Note: the PDK is modified. The flow below ran on ASAP7 with modified .lib files, in which the cells' delays, pin capacitances and power were randomly rescaled. The results are therefore not those of the original ASAP7. The other PDK files (.lef, .gds, wire RC) are unchanged.

`config.mk`:
```
export PLATFORM = asap7
export DESIGN_NAME = multi_channel_burst_generator
export DESIGN_NICKNAME = d
export VERILOG_FILES = /design/src/rtl/multi_channel_burst_generator.sv
export SDC_FILE = /design/constraint.sdc
export NUM_CORES = 1
export LEC_CHECK = 0
export BUFFER_PORTS_ARGS = -buffer_cell BUFx2_ASAP7_75t_R
export CAP_MARGIN = 10
export CORE_ASPECT_RATIO = 0.7
export CORE_MARGIN = 1.2
export CORE_UTILIZATION = 59
export CORNER = TC
export DETAILED_ROUTE_END_ITERATION = 8
export PLACE_DENSITY_LB_ADDON = 0.12
export REMOVE_ABC_BUFFERS = 1
export SETUP_SLACK_MARGIN = 50.0
export SYNTH_ARGS = -nofsm -noshare
export SYNTH_HDL_FRONTEND = slang
export SYNTH_SLANG_ARGS = --single-unit
export TC_NLDM_LIB_FILES = /design/modified/asap7sc7p5t_AO_RVT_TT_nldm_211120.lib /design/modified/asap7sc7p5t_INVBUF_RVT_TT_nldm_220122.lib /design/modified/asap7sc7p5t_OA_RVT_TT_nldm_211120.lib /design/modified/asap7sc7p5t_SIMPLE_RVT_TT_nldm_211120.lib /design/modified/asap7sc7p5t_SEQ_RVT_TT_nldm_220123.lib
export TNS_END_PERCENT = 1
```
`constraint.sdc`:
```
# times in ps, capacitances in fF
create_clock -name clk -period 972 [get_ports clk]
set_clock_uncertainty 15 [all_clocks]
set_input_delay 145.8 -clock clk [delete_from_list [all_inputs] [get_ports clk]]
set_output_delay 145.8 -clock clk [all_outputs]
set_load 2 [all_outputs]
```
`src/rtl/multi_channel_burst_generator.sv`:
```
// ---------------------------------------------------------------------------
// multi_channel_burst_generator
//
// Shared-timing tone-burst sequencer. One phase engine (HIGH / LOW / GAP)
// drives NUM_CH square-wave outputs; each channel has its own enable and
// polarity. All timing and channel settings are captured into shadow
// registers when a sequence starts, so the register bank can be rewritten
// while a sequence runs without disturbing it.
//
// Ports
//   clk          system clock, rising edge
//   rst_n        asynchronous active-low reset
//   enable       global enable; low forces IDLE
//   start        begin a sequence (only honoured in IDLE)
//   abort        terminate the current sequence (no done pulse)
//   high_cycles  HIGH phase length in cycles, 0 behaves as 1
//   low_cycles   LOW phase length in cycles, 0 behaves as 1
//   pulse_count  pulses per burst, 0 behaves as 1
//   burst_count  bursts per sequence, 0 = run continuously
//   gap_cycles   idle gap between bursts, 0 = no gap
//   ch_enable    per-channel pulse enable
//   ch_invert    per-channel output polarity
//   tone_out     registered tone outputs
//   busy         registered, high whenever state is not IDLE
//   done         one-cycle pulse on natural completion
//   pulse_idx    0-based pulse index inside the current burst
//   burst_idx    0-based burst index (wraps in continuous mode)
//   state_out    IDLE=0, HIGH=1, LOW=2, GAP=3
// ---------------------------------------------------------------------------
module multi_channel_burst_generator #(
  parameter int unsigned NUM_CH = 4,
  parameter int unsigned CNT_W  = 16
) (
  input  logic              clk,
  input  logic              rst_n,
  input  logic              enable,
  input  logic              start,
  input  logic              abort,
  input  logic [CNT_W-1:0]  high_cycles,
  input  logic [CNT_W-1:0]  low_cycles,
  input  logic [CNT_W-1:0]  pulse_count,
  input  logic [CNT_W-1:0]  burst_count,
  input  logic [CNT_W-1:0]  gap_cycles,
  input  logic [NUM_CH-1:0] ch_enable,
  input  logic [NUM_CH-1:0] ch_invert,
  output logic [NUM_CH-1:0] tone_out,
  output logic              busy,
  output logic              done,
  output logic [CNT_W-1:0]  pulse_idx,
  output logic [CNT_W-1:0]  burst_idx,
  output logic [1:0]        state_out
);

  typedef enum logic [1:0] {
    S_IDLE = 2'd0,
    S_HIGH = 2'd1,
    S_LOW  = 2'd2,
    S_GAP  = 2'd3
  } state_t;

  localparam logic [CNT_W-1:0] ONE  = CNT_W'(1);
  localparam logic [CNT_W-1:0] ZERO = CNT_W'(0);

  // State, counters and registered outputs
  state_t             r_state;
  logic [CNT_W-1:0]   r_phase_cnt;
  logic [CNT_W-1:0]   r_pulse_idx;
  logic [CNT_W-1:0]   r_burst_idx;
  logic [NUM_CH-1:0]  r_tone;
  logic               r_busy;
  logic               r_done;

  // Shadow copies captured at start
  logic [CNT_W-1:0]   r_high_s;
  logic [CNT_W-1:0]   r_low_s;
  logic [CNT_W-1:0]   r_pulse_s;
  logic [CNT_W-1:0]   r_burst_s;
  logic [CNT_W-1:0]   r_gap_s;
  logic [NUM_CH-1:0]  r_ch_en_s;
  logic [NUM_CH-1:0]  r_ch_inv_s;

  // Next-state signals
  state_t             w_next_state;
  logic [CNT_W-1:0]   w_next_phase;
  logic [CNT_W-1:0]   w_next_pulse;
  logic [CNT_W-1:0]   w_next_burst;
  logic               w_load;
  logic               w_done_next;
  logic [NUM_CH-1:0]  w_en_sel;
  logic [NUM_CH-1:0]  w_inv_sel;
  logic [NUM_CH-1:0]  w_tone_next;

  // Effective (zero-clamped) lengths and end-of-pulse/burst conditions
  logic [CNT_W-1:0]   w_high_eff;
  logic [CNT_W-1:0]   w_low_eff;
  logic [CNT_W-1:0]   w_pulse_eff;
  logic               w_last_pulse;
  logic               w_last_burst;

  assign w_high_eff   = (r_high_s  == ZERO) ? ONE : r_high_s;
  assign w_low_eff    = (r_low_s   == ZERO) ? ONE : r_low_s;
  assign w_pulse_eff  = (r_pulse_s == ZERO) ? ONE : r_pulse_s;
  assign w_last_pulse = (r_pulse_idx == (w_pulse_eff - ONE));
  // burst_count of zero means continuous: never the last burst
  assign w_last_burst = (r_burst_s != ZERO) && (r_burst_idx == (r_burst_s - ONE));

  // Next-state and counter logic; phase counter counts 1..N and compares with ==
  always_comb begin
    w_next_state = r_state;
    w_next_phase = r_phase_cnt;
    w_next_pulse = r_pulse_idx;
    w_next_burst = r_burst_idx;
    w_load       = 1'b0;
    w_done_next  = 1'b0;

    if (abort || !enable) begin
      w_next_state = S_IDLE;
      w_next_phase = ONE;
      w_next_pulse = ZERO;
      w_next_burst = ZERO;
    end else begin
      unique case (r_state)
        S_IDLE: begin
          if (start) begin
            w_load       = 1'b1;
            w_next_state = S_HIGH;
            w_next_phase = ONE;
            w_next_pulse = ZERO;
            w_next_burst = ZERO;
          end
        end

        S_HIGH: begin
          if (r_phase_cnt == w_high_eff) begin
            w_next_state = S_LOW;
            w_next_phase = ONE;
          end else begin
            w_next_phase = r_phase_cnt + ONE;
          end
        end

        S_LOW: begin
          if (r_phase_cnt == w_low_eff) begin
            w_next_phase = ONE;
            if (!w_last_pulse) begin
              w_next_state = S_HIGH;
              w_next_pulse = r_pulse_idx + ONE;
            end else if (!w_last_burst) begin
              // Burst index wraps naturally in continuous mode
              w_next_state = (r_gap_s == ZERO) ? S_HIGH : S_GAP;
              w_next_pulse = ZERO;
              w_next_burst = r_burst_idx + ONE;
            end else begin
              // No trailing gap after the final burst
              w_next_state = S_IDLE;
              w_next_pulse = ZERO;
              w_next_burst = ZERO;
              w_done_next  = 1'b1;
            end
          end else begin
            w_next_phase = r_phase_cnt + ONE;
          end
        end

        S_GAP: begin
          if (r_phase_cnt == r_gap_s) begin
            w_next_state = S_HIGH;
            w_next_phase = ONE;
          end else begin
            w_next_phase = r_phase_cnt + ONE;
          end
        end

        default: begin
          w_next_state = S_IDLE;
          w_next_phase = ONE;
          w_next_pulse = ZERO;
          w_next_burst = ZERO;
        end
      endcase
    end
  end

  // Channel settings seen by the next cycle: fresh inputs on the start edge
  assign w_en_sel    = w_load ? ch_enable : r_ch_en_s;
  assign w_inv_sel   = w_load ? ch_invert : r_ch_inv_s;
  assign w_tone_next = (w_next_state == S_HIGH) ? (w_en_sel ^ w_inv_sel) : w_inv_sel;

  // State register, counters and registered outputs
  always_ff @(posedge clk or negedge rst_n) begin
    if (!rst_n) begin
      r_state     <= S_IDLE;
      r_phase_cnt <= ONE;
      r_pulse_idx <= ZERO;
      r_burst_idx <= ZERO;
      r_tone      <= '0;
      r_busy      <= 1'b0;
      r_done      <= 1'b0;
    end else begin
      r_state     <= w_next_state;
      r_phase_cnt <= w_next_phase;
      r_pulse_idx <= w_next_pulse;
      r_burst_idx <= w_next_burst;
      r_tone      <= w_tone_next;
      r_busy      <= (w_next_state != S_IDLE);
      r_done      <= w_done_next;
    end
  end

  // Shadow registers, loaded only when a sequence is accepted
  always_ff @(posedge clk or negedge rst_n) begin
    if (!rst_n) begin
      r_high_s   <= ZERO;
      r_low_s    <= ZERO;
      r_pulse_s  <= ZERO;
      r_burst_s  <= ZERO;
      r_gap_s    <= ZERO;
      r_ch_en_s  <= '0;
      r_ch_inv_s <= '0;
    end else if (w_load) begin
      r_high_s   <= high_cycles;
      r_low_s    <= low_cycles;
      r_pulse_s  <= pulse_count;
      r_burst_s  <= burst_count;
      r_gap_s    <= gap_cycles;
      r_ch_en_s  <= ch_enable;
      r_ch_inv_s <= ch_invert;
    end
  end

  assign tone_out  = r_tone;
  assign busy      = r_busy;
  assign done      = r_done;
  assign pulse_idx = r_pulse_idx;
  assign burst_idx = r_burst_idx;
  assign state_out = r_state;

endmodule

```
`asap7_excerpts/config.mk`:
```
# From asap7/config.mk (excerpt)
# A value set with ?= is a default, which the design's own settings replace.
export DONT_USE_CELLS          = *x1p*_ASAP7* *xp*_ASAP7*
export DONT_USE_CELLS          += SDF* ICG*
export IO_PLACER_H             ?= M4
export IO_PLACER_V             ?= M5
export MIN_ROUTING_LAYER       ?= M2
export MIN_CLK_ROUTING_LAYER   ?= M4
export MAX_ROUTING_LAYER       ?= M7
```
`asap7_excerpts/tech.lef`:
```
# From asap7/lef/asap7_tech_1x_201209.lef (excerpt)
LAYER M2
  TYPE ROUTING ;
  DIRECTION HORIZONTAL ;
  WIDTH 0.018 ;
  PITCH 0.045 0.036 ;
END M2
LAYER M3
  TYPE ROUTING ;
  DIRECTION VERTICAL ;
  PITCH 0.036 ;
  WIDTH 0.018 ;
END M3
LAYER M4
  TYPE ROUTING ;
  DIRECTION HORIZONTAL ;
  PITCH 0.048 ;
  WIDTH 0.024 ;
END M4
LAYER M5
  TYPE ROUTING ;
  DIRECTION VERTICAL ;
  PITCH 0.048 ;
  WIDTH 0.024 ;
END M5
LAYER M6
  TYPE ROUTING ;
  DIRECTION HORIZONTAL ;
  PITCH 0.064 ;
  WIDTH 0.032 ;
END M6
LAYER M7
  TYPE ROUTING ;
  DIRECTION VERTICAL ;
  PITCH 0.064 ;
  WIDTH 0.032 ;
  TYPE ROUTING ;
  DIRECTION VERTICAL ;
END M7
# From asap7/lef/asap7sc7p5t_28_R_1x_220121a.lef (excerpt)
SITE asap7sc7p5t
  CLASS CORE ;
  SIZE 0.054 BY 0.270 ;
END asap7sc7p5t
```
`asap7_excerpts/setRC.tcl`:
```
# From asap7/setRC.tcl (excerpt)
# kohm/um and fF/um, for estimates until the routed wires are extracted.
set_layer_rc -layer M2 -resistance 4.62311E-02 -capacitance 1.84542E-01
set_layer_rc -layer M3 -resistance 3.63251E-02 -capacitance 1.53955E-01
set_layer_rc -layer M4 -resistance 2.03083E-02 -capacitance 1.89434E-01
set_layer_rc -layer M5 -resistance 1.93005E-02 -capacitance 1.71593E-01
set_layer_rc -layer M6 -resistance 1.18619E-02 -capacitance 1.76146E-01
set_layer_rc -layer M7 -resistance 1.25311E-02 -capacitance 1.47030E-01
set_wire_rc -signal -resistance 3.23151E-02 -capacitance 1.73323E-01
set_wire_rc -clock -resistance 5.13971E-02 -capacitance 1.44549E-01
```
`asap7_excerpts/modified/cells.lib`:
```
/* modified .lib: these are not the original PDK's values */
/* Excerpt of the modified library that the flow read. Cells: for some kinds of gate, the type with
   the most instances after synthesis of run 1. Some cells of the worst setup path after layout of
   run 1 are included. Some of that path's arcs have their delay table, with only the index points
   near the path's slews and loads. Of an arc's conditions, only those that set its delay on the
   path are kept. Further tables are examples, with their first few index points only. All files
   have the units and conditions of the first. Everything else is left out. */
/* /design/modified/asap7sc7p5t_AO_RVT_TT_nldm_211120.lib (modified) */
library (asap7sc7p5t_AO_RVT_TT_nldm_211120) {
  delay_model : table_lookup;
  capacitive_load_unit (1,ff);
  leakage_power_unit : "1pW";
  time_unit : "1ps";
  voltage_unit : "1V";
  nom_voltage : 0.7;
  lu_table_template (delay_template_7x7_x1) {
    variable_1 : input_net_transition;
    variable_2 : total_output_net_capacitance;
  }
  power_lut_template (power_template_7x7_x1) {
    variable_1 : input_transition_time;
    variable_2 : total_output_net_capacitance;
  }
  cell (AO21x1_ASAP7_75t_R) {
    area : 0.08748;
    leakage_power () {
      value : 129.826;
    }
    pin (Y) {
      direction : output;
      function : "(A1 * A2) + (B)";
      timing () {
        related_pin : "A1";
        timing_sense : positive_unate;
        timing_type : combinational;
        cell_rise (delay_template_7x7_x1) {
          index_1 ("5, 10");
          index_2 ("0.72, 1.44, 2.88");
          values ( \
            "16.1554, 19.3262, 25.0881", \
            "17.2288, 20.3982, 26.1547" \
          );
        }
      }
      internal_power () {
        related_pin : "B";
        when : "(!A1 * !A2)";
        rise_power (power_template_7x7_x1) {
          index_1 ("5, 10, 20");
          index_2 ("0.72, 1.44");
          values ( \
            "0.113201, 0.117741", \
            "0.108541, 0.112825", \
            "0.103976, 0.107587" \
          );
        }
      }
    }
    pin (A1) {
      direction : input;
      capacitance : 0.461501;
    }
    pin (A2) {
      direction : input;
      capacitance : 0.473117;
    }
    pin (B) {
      direction : input;
      capacitance : 0.473712;
    }
  }
}
/* /design/modified/asap7sc7p5t_INVBUF_RVT_TT_nldm_220122.lib (modified) */
library (asap7sc7p5t_INVBUF_RVT_TT_nldm_211120) {
  lu_table_template (delay_template_7x7_x1) {
    variable_1 : input_net_transition;
    variable_2 : total_output_net_capacitance;
  }
  cell (BUFx2_ASAP7_75t_R) {
    area : 0.0729;
    leakage_power () {
      value : 125.512;
    }
    pin (Y) {
      direction : output;
      function : "A";
      timing () {
        related_pin : "A";
        timing_sense : positive_unate;
        timing_type : combinational;
        cell_rise (delay_template_7x7_x1) {
          index_1 ("5, 10");
          index_2 ("1.44, 2.88, 5.76");
          values ( \
            "19.8814, 23.7739, 30.7881", \
            "21.9683, 25.779, 32.9218" \
          );
        }
      }
    }
    pin (A) {
      direction : input;
      capacitance : 0.496879;
    }
  }
  cell (INVx1_ASAP7_75t_R) {
    area : 0.04374;
    leakage_power () {
      value : 63.4369;
    }
    pin (Y) {
      direction : output;
      function : "!A";
      timing () {
        related_pin : "A";
        timing_sense : negative_unate;
        timing_type : combinational;
        cell_rise (delay_template_7x7_x1) {
          index_1 ("5, 10, 20");
          index_2 ("0.72, 1.44, 2.88");
          values ( \
            "10.0844, 14.3682, 22.7402", \
            "12.7011, 16.9592, 25.2768", \
            "16.9261, 22.2922, 30.9003" \
          );
        }
      }
    }
    pin (A) {
      direction : input;
      capacitance : 0.582732;
    }
  }
}
/* /design/modified/asap7sc7p5t_OA_RVT_TT_nldm_211120.lib (modified) */
library (asap7sc7p5t_OA_RVT_TT_nldm_211120) {
  lu_table_template (delay_template_7x7_x1) {
    variable_1 : input_net_transition;
    variable_2 : total_output_net_capacitance;
  }
  cell (OAI21x1_ASAP7_75t_R) {
    area : 0.11664;
    leakage_power () {
      value : 128.878;
    }
    pin (Y) {
      direction : output;
      function : "(!A1 * !A2) + (!B)";
      timing () {
        related_pin : "A1";
        timing_sense : negative_unate;
        timing_type : combinational;
        cell_rise (delay_template_7x7_x1) {
          index_1 ("5, 10, 20");
          index_2 ("0.72, 1.44");
          values ( \
            "12.1913, 15.5541", \
            "13.9813, 17.3779", \
            "17.6943, 21.2671" \
          );
        }
      }
    }
    pin (A1) {
      direction : input;
      capacitance : 0.94554;
    }
    pin (A2) {
      direction : input;
      capacitance : 0.809622;
    }
    pin (B) {
      direction : input;
      capacitance : 1.06309;
    }
  }
}
/* /design/modified/asap7sc7p5t_SIMPLE_RVT_TT_nldm_211120.lib (modified) */
library (asap7sc7p5t_SIMPLE_RVT_TT_nldm_211120) {
  lu_table_template (delay_template_7x7_x1) {
    variable_1 : input_net_transition;
    variable_2 : total_output_net_capacitance;
  }
  power_lut_template (power_template_7x7_x1) {
    variable_1 : input_transition_time;
    variable_2 : total_output_net_capacitance;
  }
  cell (AND2x4_ASAP7_75t_R) {
    area : 0.1458;
    pin (Y) {
      direction : output;
      function : "(A * B)";
      timing () {
        related_pin : "B";
        timing_sense : positive_unate;
        timing_type : combinational;
        cell_rise (delay_template_7x7_x1) {
          index_1 ("10, 20, 40");
          index_2 ("2.88, 5.76");
          values ( \
            "27.2415, 32.0748", \
            "31.5591, 36.3801", \
            "38.168, 43.1097" \
          );
        }
      }
    }
    pin (A) {
      direction : input;
      capacitance : 1.20693;
    }
    pin (B) {
      direction : input;
      capacitance : 1.16397;
    }
  }
  cell (AND3x1_ASAP7_75t_R) {
    area : 0.08748;
    leakage_power () {
      value : 136.026;
    }
    pin (Y) {
      direction : output;
      function : "(A * B * C)";
    }
    pin (A) {
      direction : input;
      capacitance : 0.695911;
    }
    pin (B) {
      direction : input;
      capacitance : 0.652558;
    }
    pin (C) {
      direction : input;
      capacitance : 0.651702;
    }
  }
  cell (AND5x2_ASAP7_75t_R) {
    area : 0.2916;
    pin (Y) {
      direction : output;
      function : "(A * B * C * D * E)";
      timing () {
        related_pin : "E";
        timing_sense : positive_unate;
        timing_type : combinational;
        cell_fall (delay_template_7x7_x1) {
          index_1 ("40, 80, 160");
          index_2 ("5.76, 11.52");
          values ( \
            "66.2284, 80.074", \
            "83.5603, 97.2591", \
            "108.992, 123.048" \
          );
        }
      }
    }
    pin (A) {
      direction : input;
      capacitance : 1.17695;
    }
    pin (B) {
      direction : input;
      capacitance : 1.11979;
    }
    pin (C) {
      direction : input;
      capacitance : 1.15383;
    }
    pin (D) {
      direction : input;
      capacitance : 1.11819;
    }
    pin (E) {
      direction : input;
      capacitance : 1.10322;
    }
  }
  cell (NAND2x1_ASAP7_75t_R) {
    area : 0.08748;
    leakage_power () {
      value : 88.4984;
    }
    pin (Y) {
      direction : output;
      function : "(!A) + (!B)";
      timing () {
        related_pin : "A";
        timing_sense : negative_unate;
        timing_type : combinational;
        cell_rise (delay_template_7x7_x1) {
          index_1 ("5, 10, 20");
          index_2 ("0.72, 1.44");
          values ( \
            "18.0562, 23.2139", \
            "21.0409, 26.368", \
            "27.4062, 32.6328" \
          );
        }
      }
    }
    pin (A) {
      direction : input;
      capacitance : 1.0694;
    }
    pin (B) {
      direction : input;
      capacitance : 1.06956;
    }
  }
  cell (NOR2x1_ASAP7_75t_R) {
    area : 0.08748;
    leakage_power () {
      value : 94.3722;
    }
    pin (Y) {
      direction : output;
      function : "(!A * !B)";
      timing () {
        related_pin : "A";
        timing_sense : negative_unate;
        timing_type : combinational;
        cell_rise (delay_template_7x7_x1) {
          index_1 ("5, 10, 20");
          index_2 ("0.72, 1.44");
          values ( \
            "13.1995, 17.1897", \
            "15.338, 19.3596", \
            "18.7332, 23.2083" \
          );
        }
      }
    }
    pin (A) {
      direction : input;
      capacitance : 0.821115;
    }
    pin (B) {
      direction : input;
      capacitance : 0.834088;
    }
  }
  cell (OR3x1_ASAP7_75t_R) {
    area : 0.08748;
    leakage_power () {
      value : 161.022;
    }
    pin (Y) {
      direction : output;
      function : "(A) + (B) + (C)";
    }
    pin (A) {
      direction : input;
      capacitance : 0.65066;
    }
    pin (B) {
      direction : input;
      capacitance : 0.608368;
    }
    pin (C) {
      direction : input;
      capacitance : 0.608683;
    }
  }
  cell (OR4x1_ASAP7_75t_R) {
    area : 0.10206;
    pin (Y) {
      direction : output;
      function : "(A) + (B) + (C) + (D)";
      timing () {
        related_pin : "D";
        timing_sense : positive_unate;
        timing_type : combinational;
        cell_fall (delay_template_7x7_x1) {
          index_1 ("20, 40, 80");
          index_2 ("2.88, 5.76, 11.52");
          values ( \
            "78.8537, 96.1948, 127.139", \
            "84.1398, 101.476, 132.411", \
            "92.4363, 110.055, 141.268" \
          );
        }
      }
    }
    pin (A) {
      direction : input;
      capacitance : 0.655793;
    }
    pin (B) {
      direction : input;
      capacitance : 0.60704;
    }
    pin (C) {
      direction : input;
      capacitance : 0.602555;
    }
    pin (D) {
      direction : input;
      capacitance : 0.623955;
    }
  }
  cell (TIEHIx1_ASAP7_75t_R) {
    area : 0.04374;
    leakage_power () {
      value : 1.65721;
    }
    pin (H) {
      direction : output;
      function : "1";
    }
  }
  cell (XNOR2x2_ASAP7_75t_R) {
    area : 0.16038;
    leakage_power () {
      value : 279.114;
    }
    pin (Y) {
      direction : output;
      function : "(A * B) + (!A * !B)";
      internal_power () {
        related_pin : "B";
        when : "!A";
        rise_power (power_template_7x7_x1) {
          index_1 ("5, 10");
          index_2 ("1.44, 2.88");
          values ( \
            "0.592526, 0.60201", \
            "0.587736, 0.596826" \
          );
        }
      }
    }
    pin (A) {
      direction : input;
      capacitance : 0.982382;
    }
    pin (B) {
      direction : input;
      capacitance : 0.949751;
    }
  }
  cell (XOR2x2_ASAP7_75t_R) {
    area : 0.16038;
    pin (Y) {
      direction : output;
      function : "(A * !B) + (!A * B)";
      timing () {
        related_pin : "B";
        timing_sense : negative_unate;
        timing_type : combinational;
        when : "A";
        cell_rise (delay_template_7x7_x1) {
          index_1 ("10, 20, 40, 80");
          index_2 ("1.44, 2.88");
          values ( \
            "42.5009, 47.2012", \
            "46.7969, 51.4966", \
            "54.0835, 58.8648", \
            "64.482, 69.1791" \
          );
        }
      }
    }
    pin (A) {
      direction : input;
      capacitance : 0.930045;
    }
    pin (B) {
      direction : input;
      capacitance : 0.981751;
    }
  }
}
/* /design/modified/asap7sc7p5t_SEQ_RVT_TT_nldm_220123.lib (modified) */
library (asap7sc7p5t_SEQ_RVT_TT_nldm_220123) {
  lu_table_template (delay_template_7x7) {
    variable_1 : input_net_transition;
    variable_2 : total_output_net_capacitance;
  }
  power_lut_template (passive_power_template_7x1) {
    variable_1 : input_transition_time;
  }
  cell (DFFASRHQNx1_ASAP7_75t_R) {
    area : 0.37908;
    leakage_power () {
      value : 288.555;
    }
    pin (QN) {
      direction : output;
      function : "IQN";
      timing () {
        related_pin : "CLK";
        timing_sense : non_unate;
        timing_type : rising_edge;
        cell_fall (delay_template_7x7) {
          index_1 ("5, 10, 20, 40");
          index_2 ("5.76, 11.52, 23.04");
          values ( \
            "96.7744, 122.712, 169.244", \
            "98.8494, 124.793, 171.32", \
            "102.885, 128.831, 175.36", \
            "109.691, 135.655, 182.148" \
          );
        }
      }
    }
    pin (CLK) {
      direction : input;
      capacitance : 0.518447;
      internal_power () {
        when : "(!D * !RESETN * !SETN * !QN)";
        rise_power (passive_power_template_7x1) {
          index_1 ("5, 10");
          values ( \
            "0.272354, 0.26939" \
          );
        }
      }
    }
    pin (D) {
      direction : input;
      capacitance : 0.62908;
    }
    pin (RESETN) {
      direction : input;
      capacitance : 0.828565;
    }
    pin (SETN) {
      direction : input;
      capacitance : 1.20898;
    }
    ff (IQN,IQNN) {
      clear : "!SETN";
      clocked_on : "CLK";
      next_state : "!D";
      preset : "!RESETN";
    }
  }
}
```
The following results are with the modified .lib, not the original.
== Cells and area after synthesis of run 1, for the excerpt's cell types ==
{| class="wikitable"
|+ Instances and area
! cell !! number !! area (um^2)
|-
| DFFASRHQNx1 || 144 || 54.588
|-
| AO21x1 || 108 || 9.448
|-
| NOR2x1 || 90 || 7.873
|-
| BUFx2 || 82 || 5.978
|-
| INVx1 || 61 || 2.668
|-
| NAND2x1 || 53 || 4.636
|-
| XNOR2x2 || 51 || 8.179
|-
| XOR2x2 || 47 || 7.538
|-
| AND3x1 || 43 || 3.762
|-
| OR3x1 || 30 || 2.624
|-
| OR4x1 || 28 || 2.858
|-
| OAI21x1 || 12 || 1.400
|-
| AND5x2 || 1 || 0.292
|-
| AND2x4 || 1 || 0.146
|-
| TIEHIx1 || 1 || 0.044
|-
| types not in the excerpt (21) || 169 || 18.969
|-
| total || 921 || 131.001
|}

== Cell delays on the worst setup path of the routed design of run 1 ==
Extracted parasitics: loads include the wires, and delays are computed at the effective capacitance, not at the whole load.

* Path kind: register to register
* Launch clock arrival: 97.6 ps

{| class="wikitable"
|+ Arc by arc
! cell !! pins !! transitions !! input wire delay (ps) !! input transition (ps) !! fanout !! load capacitance (fF) !! arc delay (ps)
|-
| DFFASRHQNx1 || CLK -> QN || rise -> fall || 0.0 || 19.3 || 9 || 8.68 || 115.0
|-
| AND5x2 || E -> Y || fall -> fall || 1.7 || 94.9 || 4 || 3.60 || 83.0
|-
| OR5x1 || E -> Y || fall -> fall || 0.4 || 26.4 || 5 || 3.95 || 102.8
|-
| OR4x1 || D -> Y || fall -> fall || 0.4 || 64.8 || 5 || 4.02 || 96.0
|-
| OR4x1 || D -> Y || fall -> fall || 0.3 || 61.5 || 5 || 4.10 || 95.8
|-
| OR4x1 || D -> Y || fall -> fall || 0.2 || 62.3 || 4 || 3.79 || 94.0
|-
| OR3x1 || C -> Y || fall -> fall || 0.6 || 59.1 || 2 || 1.74 || 66.4
|-
| XOR2x2 || B -> Y || fall -> rise || 0.1 || 32.5 || 1 || 1.21 || 50.6
|-
| AND2x4 || B -> Y || rise -> rise || 0.1 || 15.8 || 1 || 0.76 || 26.2
|}

* Arrival: 831.4 ps
* Data required time: 1032.1 ps
* Path slack: 200.7 ps

The following results are with the modified .lib, not the original.
==> reports/qor.csv, run 1 <==
stage;metric;value;unit
run_status;outcome;completed;
die;start_util;60.7;%
cells_and_area;finalNonFillerCells;1241;
cells_and_area;fin_nets;1232;
yosys;synth_area_leaders;DFFASRHQNx1 (42%), AO21x1 (7.2%), XNOR2x2 (6.2%);
min_path;holdCritPathClass;in2async;
pwr;power_density;3430;mW/mm^2
setup_path;cp.required;1032;ps
cells_and_area;fin_area;150;sq um
setup_path;reg2reg_depth;8;
yosys;synth.distinct_cells;36;
route;routed_wl;2690;um
grt;grt_max_degree;81;
die;die_width;20.2;um
die;core;216;sq um
timing;slew_violations;0;
cts;postCtsHoldBufs;0;
placed_design;place.gp.congestion;0.576;
setup_path;cp_max_fo;9;
run;maxCapViolCount;0;
placed_design;numPortBuffers;132;
grt;grt_pass1_vias;8191;
route;vias;9296;
yosys;synth_cells;921;
yosys;ys_seq_elements;144;
cts;cts_setup_buffers;0;
route;drtAntennaViolNets;0;
route;initialDrtViolationCount;317;
setup_path;critical_path_class;reg2reg;
timing;rsz0062_at_grt;false;
cells_and_area;area.sequential;54.6;sq um
setup_path;cp-start-kind;flip-flop;
die;io-pin-count;133;
grt;grtUsageTotal;10.9;%
setup_path;cp-end-kind;flip-flop;
placed_design;dp_hpwl;2040;um
placed_design;postPlaceCellArea;144;sq um
die;die_h;14.9;um
yosys;synth_area;131;sq um
grt;grt_pass1_wl;4200;um
route;vias_per_cell;7.49;
setup_path;arrival;831;ps
timing;post-route-min-period;771;ps
route;wire_per_inst;2.16;um
cts;clockRootBuffer;BUFx4;
pwr;finalPower;0.000513;W
yosys;yosysTopAreaCellShare;41.7;%
yosys;synth-main-ff-cell;DFFASRHQNx1;
yosys;yosysSeqAreaShare;41.7;%
pwr;vdd_ir_drop_max;0.00116;V
placed_design;dp.cells;1210;
pwr;leakage;112;nW
die;die_area;300;sq um
grt;grt-ovfl-total;0;
cells_and_area;area_growth;14.2;%
yosys;ys_async_sr_fraction;100;%
cts;clk_pin_slew_worst_paths;20;ps
cells_and_area;antenna_cells;0;
cts;clk_latency;102;ps
cells_and_area;drive_above_1_share;29.5;%
cells_and_area;multi_input_area;67.5;sq um
timing;fmax;1300;MHz
setup_path;r2r-start;state_out[0]$_DFF_PN0_;
die;std_cell_rows;45;
yosys;synth_largest_area_cell;DFFASRHQNx1;
timing;relSlewSlack;28.5;%
setup_path;timing.rr.end;r_phase_cnt[15]$_DFFE_PN0P_;
yosys;syn_avg_cell_area;0.142;sq um
cts;cts_resized;0;
cts;clock-sinks;144;
cts;cts_buffer_depth;2;
yosys;yosysWarnings;1;
timing;worst_pin_slew;229;ps
cts;h-tree-depth;4;
route;drc;0;
route;dr.pass1.iters;4;
timing;setup_viol;0;
timing;hold_ws;40.3;ps
timing;timing.final.crit_share;79.4;%
setup_path;ff2ff_setup_slack;201;ps
cts;numCtsBuffers;17;
cts;cts_tree;built;
timing;hold_viol;0;
cells_and_area;fill_cells;1185;
## metrics by stage
stage	setup WS [ps]	utilization, %	setup TNS, ps
finish	201	69.3	0
global route	189	69.3	0
CTS	207	69.3	0
detailed placement	172	66.8	0
global placement	183	66.8	0
floorplan	-10.4	-	-10.4
## sequential cells by signal, indices dropped and copies added, names as in the netlist, 16 cells and up
name         cells
burst_idx       16
pulse_idx       16
r_burst_s       16
r_gap_s         16
r_high_s        16
r_low_s         16
r_phase_cnt     16
r_pulse_s       16
## worst max path at each step
| stage | start | to | cells after the start |
|---|---|---|---|
| 3_3_place_gp | start | r_phase_cnt[15]$_DFFE_PN0P_ | 10 |
| 4_1_cts | state_out[0]$_DFF_PN0_ | r_phase_cnt[15]$_DFFE_PN0P_ | 8 |
| 5_1_grt | state_out[0]$_DFF_PN0_ | r_phase_cnt[15]$_DFFE_PN0P_ | 8 |
| 3_5_place_dp | start | r_phase_cnt[15]$_DFFE_PN0P_ | 10 |
| 6_report | state_out[0]$_DFF_PN0_ | r_phase_cnt[15]$_DFFE_PN0P_ | 8 |
| 2_1_floorplan | start | tone_out[0]$_DFF_PN0_ | 5 |
## power breakdown
part	internal (W)	switching [W]
Clock	0.0000976	0.0000751
Combinational	0.0000883	0.0000605
Sequential	0.000162	0.0000298
## metal layers
| metal | GRT usage, % | wire length, um | up-vias |
|---|---|---|---|
| M1 | - | - | 3422 |
| M7 | 0 | 0 | - |
| M2 | 29.2 | 1100 | 5087 |
| M4 | 3.75 | 372 | 79 |
| M5 | 2.76 | 75 | 0 |
| M6 | 0 | 0 | 0 |
| M3 | 18.1 | 1140 | 708 |
## cell usage after synthesis, types with 12 or more instances
library cell	instances
AND4x1	39
AO21x1	108
INVx1	61
NAND2x1	53
OR4x1	28
DFFASRHQNx1	144
AO32x1	12
BUFx2	82
OR3x1	30
AND2x2	33
AND3x1	43
XOR2x2	47
OA21x2	12
NOR2x1	90
XNOR2x2	51
OR2x2	12
OAI21x1	12
AND5x1	12
## placed cells by master (no fill, tap or decap), types with 2 or more instances in the layout
| cell | synthesis | layout |
|---|---|---|
| DFFASRHQNx1 | 144 | 144 |
| TIEHIx1 | 1 | 144 |
| BUFx2 | 82 | 131 |
| AO21x1 | 108 | 108 |
| NOR2x1 | 90 | 90 |
| INVx1 | 61 | 61 |
| NAND2x1 | 53 | 53 |
| XNOR2x2 | 51 | 51 |
| XOR2x2 | 47 | 47 |
| AND3x1 | 43 | 43 |
| AND4x1 | 39 | 39 |
| AND2x2 | 33 | 33 |
| OR3x1 | 30 | 30 |
| OR4x1 | 28 | 28 |
| BUFx10 | 0 | 16 |
| OA21x2 | 12 | 12 |
| AND5x1 | 12 | 12 |
| AO32x1 | 12 | 12 |
| OAI21x1 | 12 | 12 |
| OR2x2 | 12 | 12 |
| NAND3x1 | 8 | 8 |
| OA211x2 | 8 | 8 |
| AO22x1 | 6 | 6 |
| OR5x1 | 6 | 6 |
| BUFx4 | 0 | 5 |
| BUFx3 | 0 | 5 |
| AOI21x1 | 4 | 4 |
| AOI211x1 | 4 | 4 |
| NOR3x1 | 3 | 3 |
| AO221x1 | 3 | 3 |
| BUFx6f | 1 | 3 |
| INVx5 | 0 | 3 |
| BUFx16f | 0 | 3 |
| INVx6 | 0 | 2 |
## cell type report
class	count	area share [%]
Tap cell	90	1.75
Sequential cell	144	36.5
Inverter	62	1.82
Clock inverter	6	0.409
Clock buffer	25	3.26
Timing Repair Buffer	139	6.95
Multi-Input combinational cell	631	45.1
Tie cell	144	4.21
## logic make-up (layout without fill, tap and decap cells)
| family | count (synthesis) | count (layout) | synth area share [%] |
|---|---|---|---|
| compound gates | 174 | 174 | 13.6 |
| xor+xnor | 98 | 98 | 12.0 |
| buf+inv | 145 | 232 | 6.76 |
| flops | 144 | 144 | 41.7 |
| other cells | 1 | 144 | 0.0334 |
| simple gates | 359 | 359 | 25.9 |
## critical path, cell delays in order, from the launching register on
cell and delay [ps]:
DFFASRHQNx1 115, AND5x2 83, OR5x1 103, OR4x1 96, OR4x1 96, OR4x1 94
OR3x1 66, XOR2x2 51, AND2x4 26
Power figures use the tool's default switching activity.
==> inputs of run 2 (changes only) <==
Settings changed: CORE_UTILIZATION 59 to 53.
Clock period 972 ps to 650 ps, I/O delays scaled along.
The following results are with the modified .lib, not the original.
==> run 2 against run 1 <==
  * Setup slack worse by 160 ps
  * Global-route usage decreased by 0.14 points
  * Final cell count is 12% higher
  * Routed wire length increased by 9.6%
  * Power up 56%
  * Utilization decreased by 2.7 points
  * Clock-buffer cell count is the same
  * Hold slack lost 31 ps
  * Highest routed layer unchanged
==> reports/qor.csv, run 2 (same netlist as run 1, synthesis figures left out) <==
stage;metric;value;unit;change
setup_path;reg2reg_depth;11;;+3
route;drtAntennaViolNets;0;;unchanged
pwr;leakage;128;nW;+14%
timing;rsz0062_at_grt;true;;
die;die_width;21.2;um;+4.9%
setup_path;cp-end-kind;flip-flop;;
cells_and_area;fin_nets;1372;;+11%
cells_and_area;fill_cells;1325;;+12%
placed_design;place.gp.congestion;0.570;;-0.97%
route;wire_per_inst;2.12;um;-2.0%
cts;numCtsBuffers;17;;unchanged
timing;fmax;1640;MHz;+26%
pwr;power_density;4950;mW/mm^2;+44%
cells_and_area;final_core_util;66.6;%;-2.7 points
pwr;switching_power;0.000258;W;+56%
timing;final.setup.tns;0;ps;unchanged
grt;grt_pass1_wl;4540;um;+7.9%
setup_path;path_depth;11;;+3
cells_and_area;final_cell_mix;BUFx2 (200), DFFASRHQNx1 (144), TIEHIx1 (144), AO21x1 (108), NOR2x1 (90);;
grt;grtUsageTotal;10.7;%;-0.14 points
setup_path;cp_max_fo;6;;-3
cts;clock-sinks;144;;unchanged
timing;worst_pin_slew;227;ps;-1.33 ps
cts;cts_buffer_depth;2;;unchanged
die;io-pin-count;133;;unchanged
die;start_util;53.9;%;-6.7 points
die;die_h;15.6;um;+4.6%
setup_path;path_cells;BUFx3 -> BUFx3 -> XNOR2x2 -> INVx1 -> OR4x1 -> OA211x2 -> OR5x1 -> OR5x1 -> AND4x2 -> AND3x1 -> XOR2x2;;
cells_and_area;antenna_cells;0;;unchanged
timing;setup_viol;0;;unchanged
min_path;holdCritPathClass;in2reg;;
cts;clk_latency;101;ps;-2 ps
timing;slew_violations;0;;unchanged
run;maxCapViolCount;0;;unchanged
setup_path;critPathBufInv;3;;+3
timing;post-route-min-period;610;ps;-161 ps
setup_path;ff2ff_setup_slack;40;ps;-161 ps
min_path;min_path_cells;2;;
grt;grt-ovfl-total;0;;unchanged
cells_and_area;drive_above_1_share;37.9;%;+8.4 points
cts;clockRootBuffer;BUFx4;;
pwr;pwr-share-clk;32.6;%;-1.1 points
cells_and_area;finalNonFillerCells;1388;;+12%
route;dr.pass1.iters;4;;unchanged
pwr;swShare;32.2;%;-0.072 points
placed_design;dp_hpwl;2200;um;+7.9%
cells_and_area;final_common_cell;BUFx2;;
timing;relSlewSlack;28.9;%;+0.42 points
timing;hold_viol;0;;unchanged
route;drc;0;;unchanged
placed_design;dp.cells;1277;;+5.5%
cells_and_area;area_growth;23.6;%;
die;core;243;sq um;+13%
route;initialDrtViolationCount;298;;-6.0%
timing;timing.final.crit_share;93.8;%;+14 points
setup_path;max_stage_delay;84;ps;-31 ps
grt;grt_pass1_vias;8689;;+6.1%
route;routed_wl;2950;um;+9.6%
die;die_area;330;sq um;+9.7%
route;vias_per_cell;7.12;;-5.0%
setup_path;slowest_stage;DFFASRHQNx1;;
cts;h-tree-depth;4;;unchanged
grt;grt_max_degree;98;;+21%
setup_path;cp.required;710;ps;-322 ps
route;vias;9879;;+6.3%
placed_design;numPortBuffers;132;;unchanged
setup_path;cp_top_family;simple AND/OR/NAND/NOR gates;;
pwr;power_frac_comb;33.2;%;+4.2 points
run_status;outcome;completed;;
setup_path;cp-start-kind;flip-flop;;
setup_path;arrival;670;ps;-161 ps
cts;cts_tree;built;;
pwr;p_int;0.000543;W;+56%
pwr;vdd_ir_drop_max;0.00196;V;+68%
cts;clk_pin_slew_worst_paths;20;ps;about the same
die;std_cell_rows;48;;+6.7%
pwr;seq_power_share;34.2;%;-3.1 points
setup_path;critical_path_class;reg2reg;;
[run 2: path summary, 6_finish.rpt]
check | startpoint | endpoint
setup / recovery | r_burst_s[7]$_DFFE_PN0P_ | tone_out[1]$_DFF_PN0_
min in group asynchronous | rst_n | pulse_idx[4]$_DFFE_PN0P_
hold / removal | ch_invert[0] | r_ch_inv_s[0]$_DFF_PN0_
hold reg to reg | pulse_idx[9]$_DFFE_PN0P_ | pulse_idx[9]$_DFFE_PN0P_
max in group asynchronous | rst_n | r_low_s[2]$_DFFE_PN0P_
setup reg to reg | r_burst_s[7]$_DFFE_PN0P_ | tone_out[1]$_DFF_PN0_
[run 2: layout make-up]
class                      count  area, sq um  area share [%]
clock buffer                  25         4.93            3.04
clock inverter                 7        0.627           0.387
inverter                      62         2.73            1.68
multi-input combinational    631         68.0            42.0
sequential                   144         54.6            33.7
tap                           96         2.80            1.73
tie                          144         6.30            3.89
timing repair buffer         279         21.9            13.5
[run 2: per-stage QoR]
step           power, W  setup WS (ps)  hold slack (ps)  area (sq um)
4_1_cts        0.000798           40.5            0.174           160
6_report       0.000801           40.0             9.12           162
3_3_place_gp   0.000528           3.07             69.3           150
2_1_floorplan  0.000479           -300             50.5           131
5_1_grt        0.000824           25.7             3.31           162
3_5_place_dp   0.000530          -2.60             69.2           150
[run 2: worst register-to-register path, stage delays in order, from the launching register on]
cell	delay, ps
DFFASRHQNx1	84
BUFx3	34
BUFx3	23
XNOR2x2	40
INVx1	15
OR4x1	58
OA211x2	52
OR5x1	74
OR5x1	73
AND4x2	44
AND3x1	32
XOR2x2	43
[run 2: what timing repair did]
action                                  4_1_cts  5_1_grt
pin swaps                                    18        2
hold buffers                                 47       22
hold endpoints to repair                     47       22
endpoints found under the setup margin       35       27
setup buffers                                 9        1
resized for setup                            12        2
cloned                                        0        0
[run 2: per-layer routing]
metal  wire length, um  track usage (%)
M2                1280             29.4
M3                1230             17.5
M4                 358             3.83
M5                  81             2.52
M6                   0                0
M7                   0                0
[run 2: power by group through the flow]
stage                     registers (W)  logic (W)  clock network [W]
after floorplan                0.000283   0.000196                  0
after global placement         0.000279   0.000249                  0
after detailed placement       0.000279   0.000251                  0
after CTS                      0.000274   0.000262           0.000263
after global routing           0.000276   0.000277           0.000271
final                          0.000274   0.000266           0.000261
==> inputs of run 3 (changes only) <==
Clock period 650 ps to 510 ps, I/O delays scaled along.
The following results are with the modified .lib, not the original.
==> run 3 against run 2 <==
  * Largest power group is now combinational cells
  * Final cell count increased by 17%
  * Utilization increased by 8.6 points
  * The flow now finishes with violations (setup timing)
  * Largest cell class unchanged
  * Global-route usage increased by 0.94 points
  * Clock-buffer cell count increased by 3
==> reports/qor.csv, run 3 (same netlist as run 1, synthesis figures left out) <==
stage;metric;value;unit;change
cells_and_area;fin_nets;1609;;+17%
die;die_width;21.2;um;unchanged
cells_and_area;final_common_cell;BUFx2;;
pwr;leakage;159;nW;+24%
placed_design;place.gp.congestion;0.577;;+1.2%
run_status;failed_checks;setup timing;;
setup_path;arrival;665;ps;-5 ps
timing;hold_viol;0;;unchanged
setup_path;ff2ff_setup_slack;-94;ps;-134 ps
timing;final.setup.tns;-2743;ps;-2743 ps
setup_path;critical_path_class;reg2reg;;
route;vias;11000;;+11%
min_path;holdCritPathClass;in2async;;
grt;grtUsageTotal;11.7;%;+0.94 points
timing;rsz0062_at_grt;true;;
cts;clockRootBuffer;BUFx4;;
cts;clock-sinks;144;;unchanged
timing;setup_viol;56;;+56
pwr;swShare;30.6;%;-1.6 points
pwr;power_frac_comb;36.0;%;+2.8 points
setup_path;max_stage_delay;83;ps;about the same
run_status;outcome;finished, violations left;;
cts;clk_pin_slew_worst_paths;19;ps;about the same
grt;grt_pass1_wl;4970;um;+9.7%
cells_and_area;final_cell_mix;BUFx2 (285), BUFx3 (215), DFFASRHQNx1 (144), TIEHIx1 (144), AO21x1 (108);;
timing;setup_ws;-94.1;ps;-134 ps
setup_path;timing.rr.end;tone_out[3]$_DFF_PN0_;;
setup_path;critPathBufInv;1;;-2
route;wire_per_inst;1.97;um;-7.3%
cts;clk_latency;100;ps;about the same
die;io-pin-count;133;;unchanged
setup_path;path_cells;AND4x1 -> BUFx3 -> AND5x1 -> XNOR2x2 -> AO21x1 -> OR5x1 -> OR5x1 -> AND4x2 -> AND3x1 -> XOR2x2;;
route;drc;0;;unchanged
grt;grt-ovfl-total;0;;unchanged
setup_path;cp.required;571;ps;-139 ps
pwr;vdd_ir_drop_max;0.00348;V;+78%
timing;post-route-min-period;604;ps;-5.89 ps
timing;timing.final.crit_share;118;%;+25 points
timing;hold_ws;5.34;ps;-3.79 ps
timing;fmax;1660;MHz;+0.97%
route;vias_per_cell;6.77;;-4.9%
placed_design;dp_hpwl;2380;um;+8.2%
route;dr.pass1.iters;4;;unchanged
placed_design;numPortBuffers;132;;unchanged
cts;cts_tree;built;;
timing;slew_violations;0;;unchanged
setup_path;cp-start-kind;flip-flop;;
setup_path;r2r-start;r_burst_s[8]$_DFFE_PN0P_;;
die;die_h;15.6;um;unchanged
die;die_area;330;sq um;unchanged
setup_path;slowest_stage;OR5x1;;
pwr;pwr-share-clk;33.3;%;+0.7 points
route;routed_wl;3200;um;+8.5%
grt;grt_max_degree;68;;-31%
pwr;p_int;0.000775;W;+43%
pwr;power_density;6110;mW/mm^2;+23%
setup_path;cp_top_family;simple AND/OR/NAND/NOR gates;;
cts;cts_buffer_depth;2;;unchanged
cells_and_area;drive_above_1_share;47.8;%;+9.8 points
run;maxCapViolCount;0;;unchanged
cells_and_area;fin_area;183;sq um;+13%
route;initialDrtViolationCount;173;;-42%
pwr;seq_power_share;30.7;%;-3.5 points
die;start_util;53.9;%;unchanged
cts;numCtsBuffers;17;;unchanged
setup_path;cp_max_fo;5;;-1
route;drtAntennaViolNets;0;;unchanged
cells_and_area;final_core_util;75.2;%;+8.6 points
timing;worst_pin_slew;271;ps;+43.1 ps
placed_design;dpl_worst_slack;-131;ps;-129 ps
grt;grt_pass1_vias;9985;;+15%
placed_design;postPlaceCellArea;164;sq um;+9.4%
cells_and_area;area_growth;39.5;%;
cells_and_area;antenna_cells;0;;unchanged
setup_path;cp_common_cell;OR5x1;;
pwr;switching_power;0.000341;W;+33%
die;core;243;sq um;unchanged
cts;h-tree-depth;4;;unchanged
die;std_cell_rows;48;;unchanged
setup_path;cp-end-kind;flip-flop;;
timing;relSlewSlack;15.5;%;-13 points
setup_path;reg2reg_depth;10;;-1
## run 3: changes by cell type in the layout (fill, tap and decap cells not counted), sizes merged
cell	previous run	this run
INV	69	65
BUF	304	544
## run 3: metal layers
layer | share of wire, % | GRT usage, % | wire length (um) | vias to the layer above
M1 | - | - | - | 4175
M2 | 42 | 31.4 | 1330 | 5963
M3 | 44 | 20.3 | 1400 | 763
M4 | 12 | 3.12 | 379 | 88
M5 | 2.8 | 2.66 | 88 | 0
M6 | 0 | 0 | 0 | 0
M7 | 0 | 0 | 0 | -
## run 3: final cells by class
cell class / instances / area (sq um)
Clock buffer: 28 / 6.11
Clock inverter: 3 / 0.292
Fill cell: 1269 / 60.1
Inverter: 62 / 2.74
Multi-Input combinational cell: 631 / 68.0
Sequential cell: 144 / 54.6
Tap cell: 96 / 2.80
Tie cell: 144 / 6.30
Timing Repair Buffer: 516 / 41.9
## run 3: power groups by stage
stage / Clock [W] / Sequential (W) / Combinational, W
floorplan: 0 / 0.000361 / 0.000250
global placement: 0 / 0.000348 / 0.000372
detailed placement: 0 / 0.000348 / 0.000375
CTS: 0.000372 / 0.000342 / 0.000398
global route: 0.000383 / 0.000345 / 0.000419
finish: 0.000372 / 0.000343 / 0.000402
## run 3: metrics by stage
step	cells	power, W
final	1624	0.00112
after global routing	1624	0.00115
after floorplan	981	0.000610
after global placement	1435	0.000720
after CTS	1609	0.00111
after detailed placement	1435	0.000723
## run 3: how the worst max path moves through the flow
stage / from / end / slack [ps] / cells after the start
2_1_floorplan: state_out[0]$_DFF_PN0_ / tone_out[0]$_DFF_PN0_ / -440 / 5
3_3_place_gp: r_burst_s[3]$_DFFE_PN0P_ / tone_out[2]$_DFF_PN0_ / -127 / 9
3_5_place_dp: r_burst_s[3]$_DFFE_PN0P_ / tone_out[2]$_DFF_PN0_ / -131 / 9
4_1_cts: r_burst_s[8]$_DFFE_PN0P_ / tone_out[3]$_DFF_PN0_ / -92 / 9
5_1_grt: r_burst_s[8]$_DFFE_PN0P_ / tone_out[3]$_DFF_PN0_ / -104 / 9
6_report: r_burst_s[8]$_DFFE_PN0P_ / tone_out[3]$_DFF_PN0_ / -94 / 10
## run 3: worst min-delay path, cell delays in order
cell and delay (ps):
BUFx2 15, BUFx2 18, BUFx5 47
## run 3: timing repair
action                                  CTS  global route
endpoints found under the hold margin   118            15
gates resized for setup                  21             2
hold buffers                            139            15
endpoints found under the setup margin   56            56
pin swaps                                34             9
setup buffers                             4             0
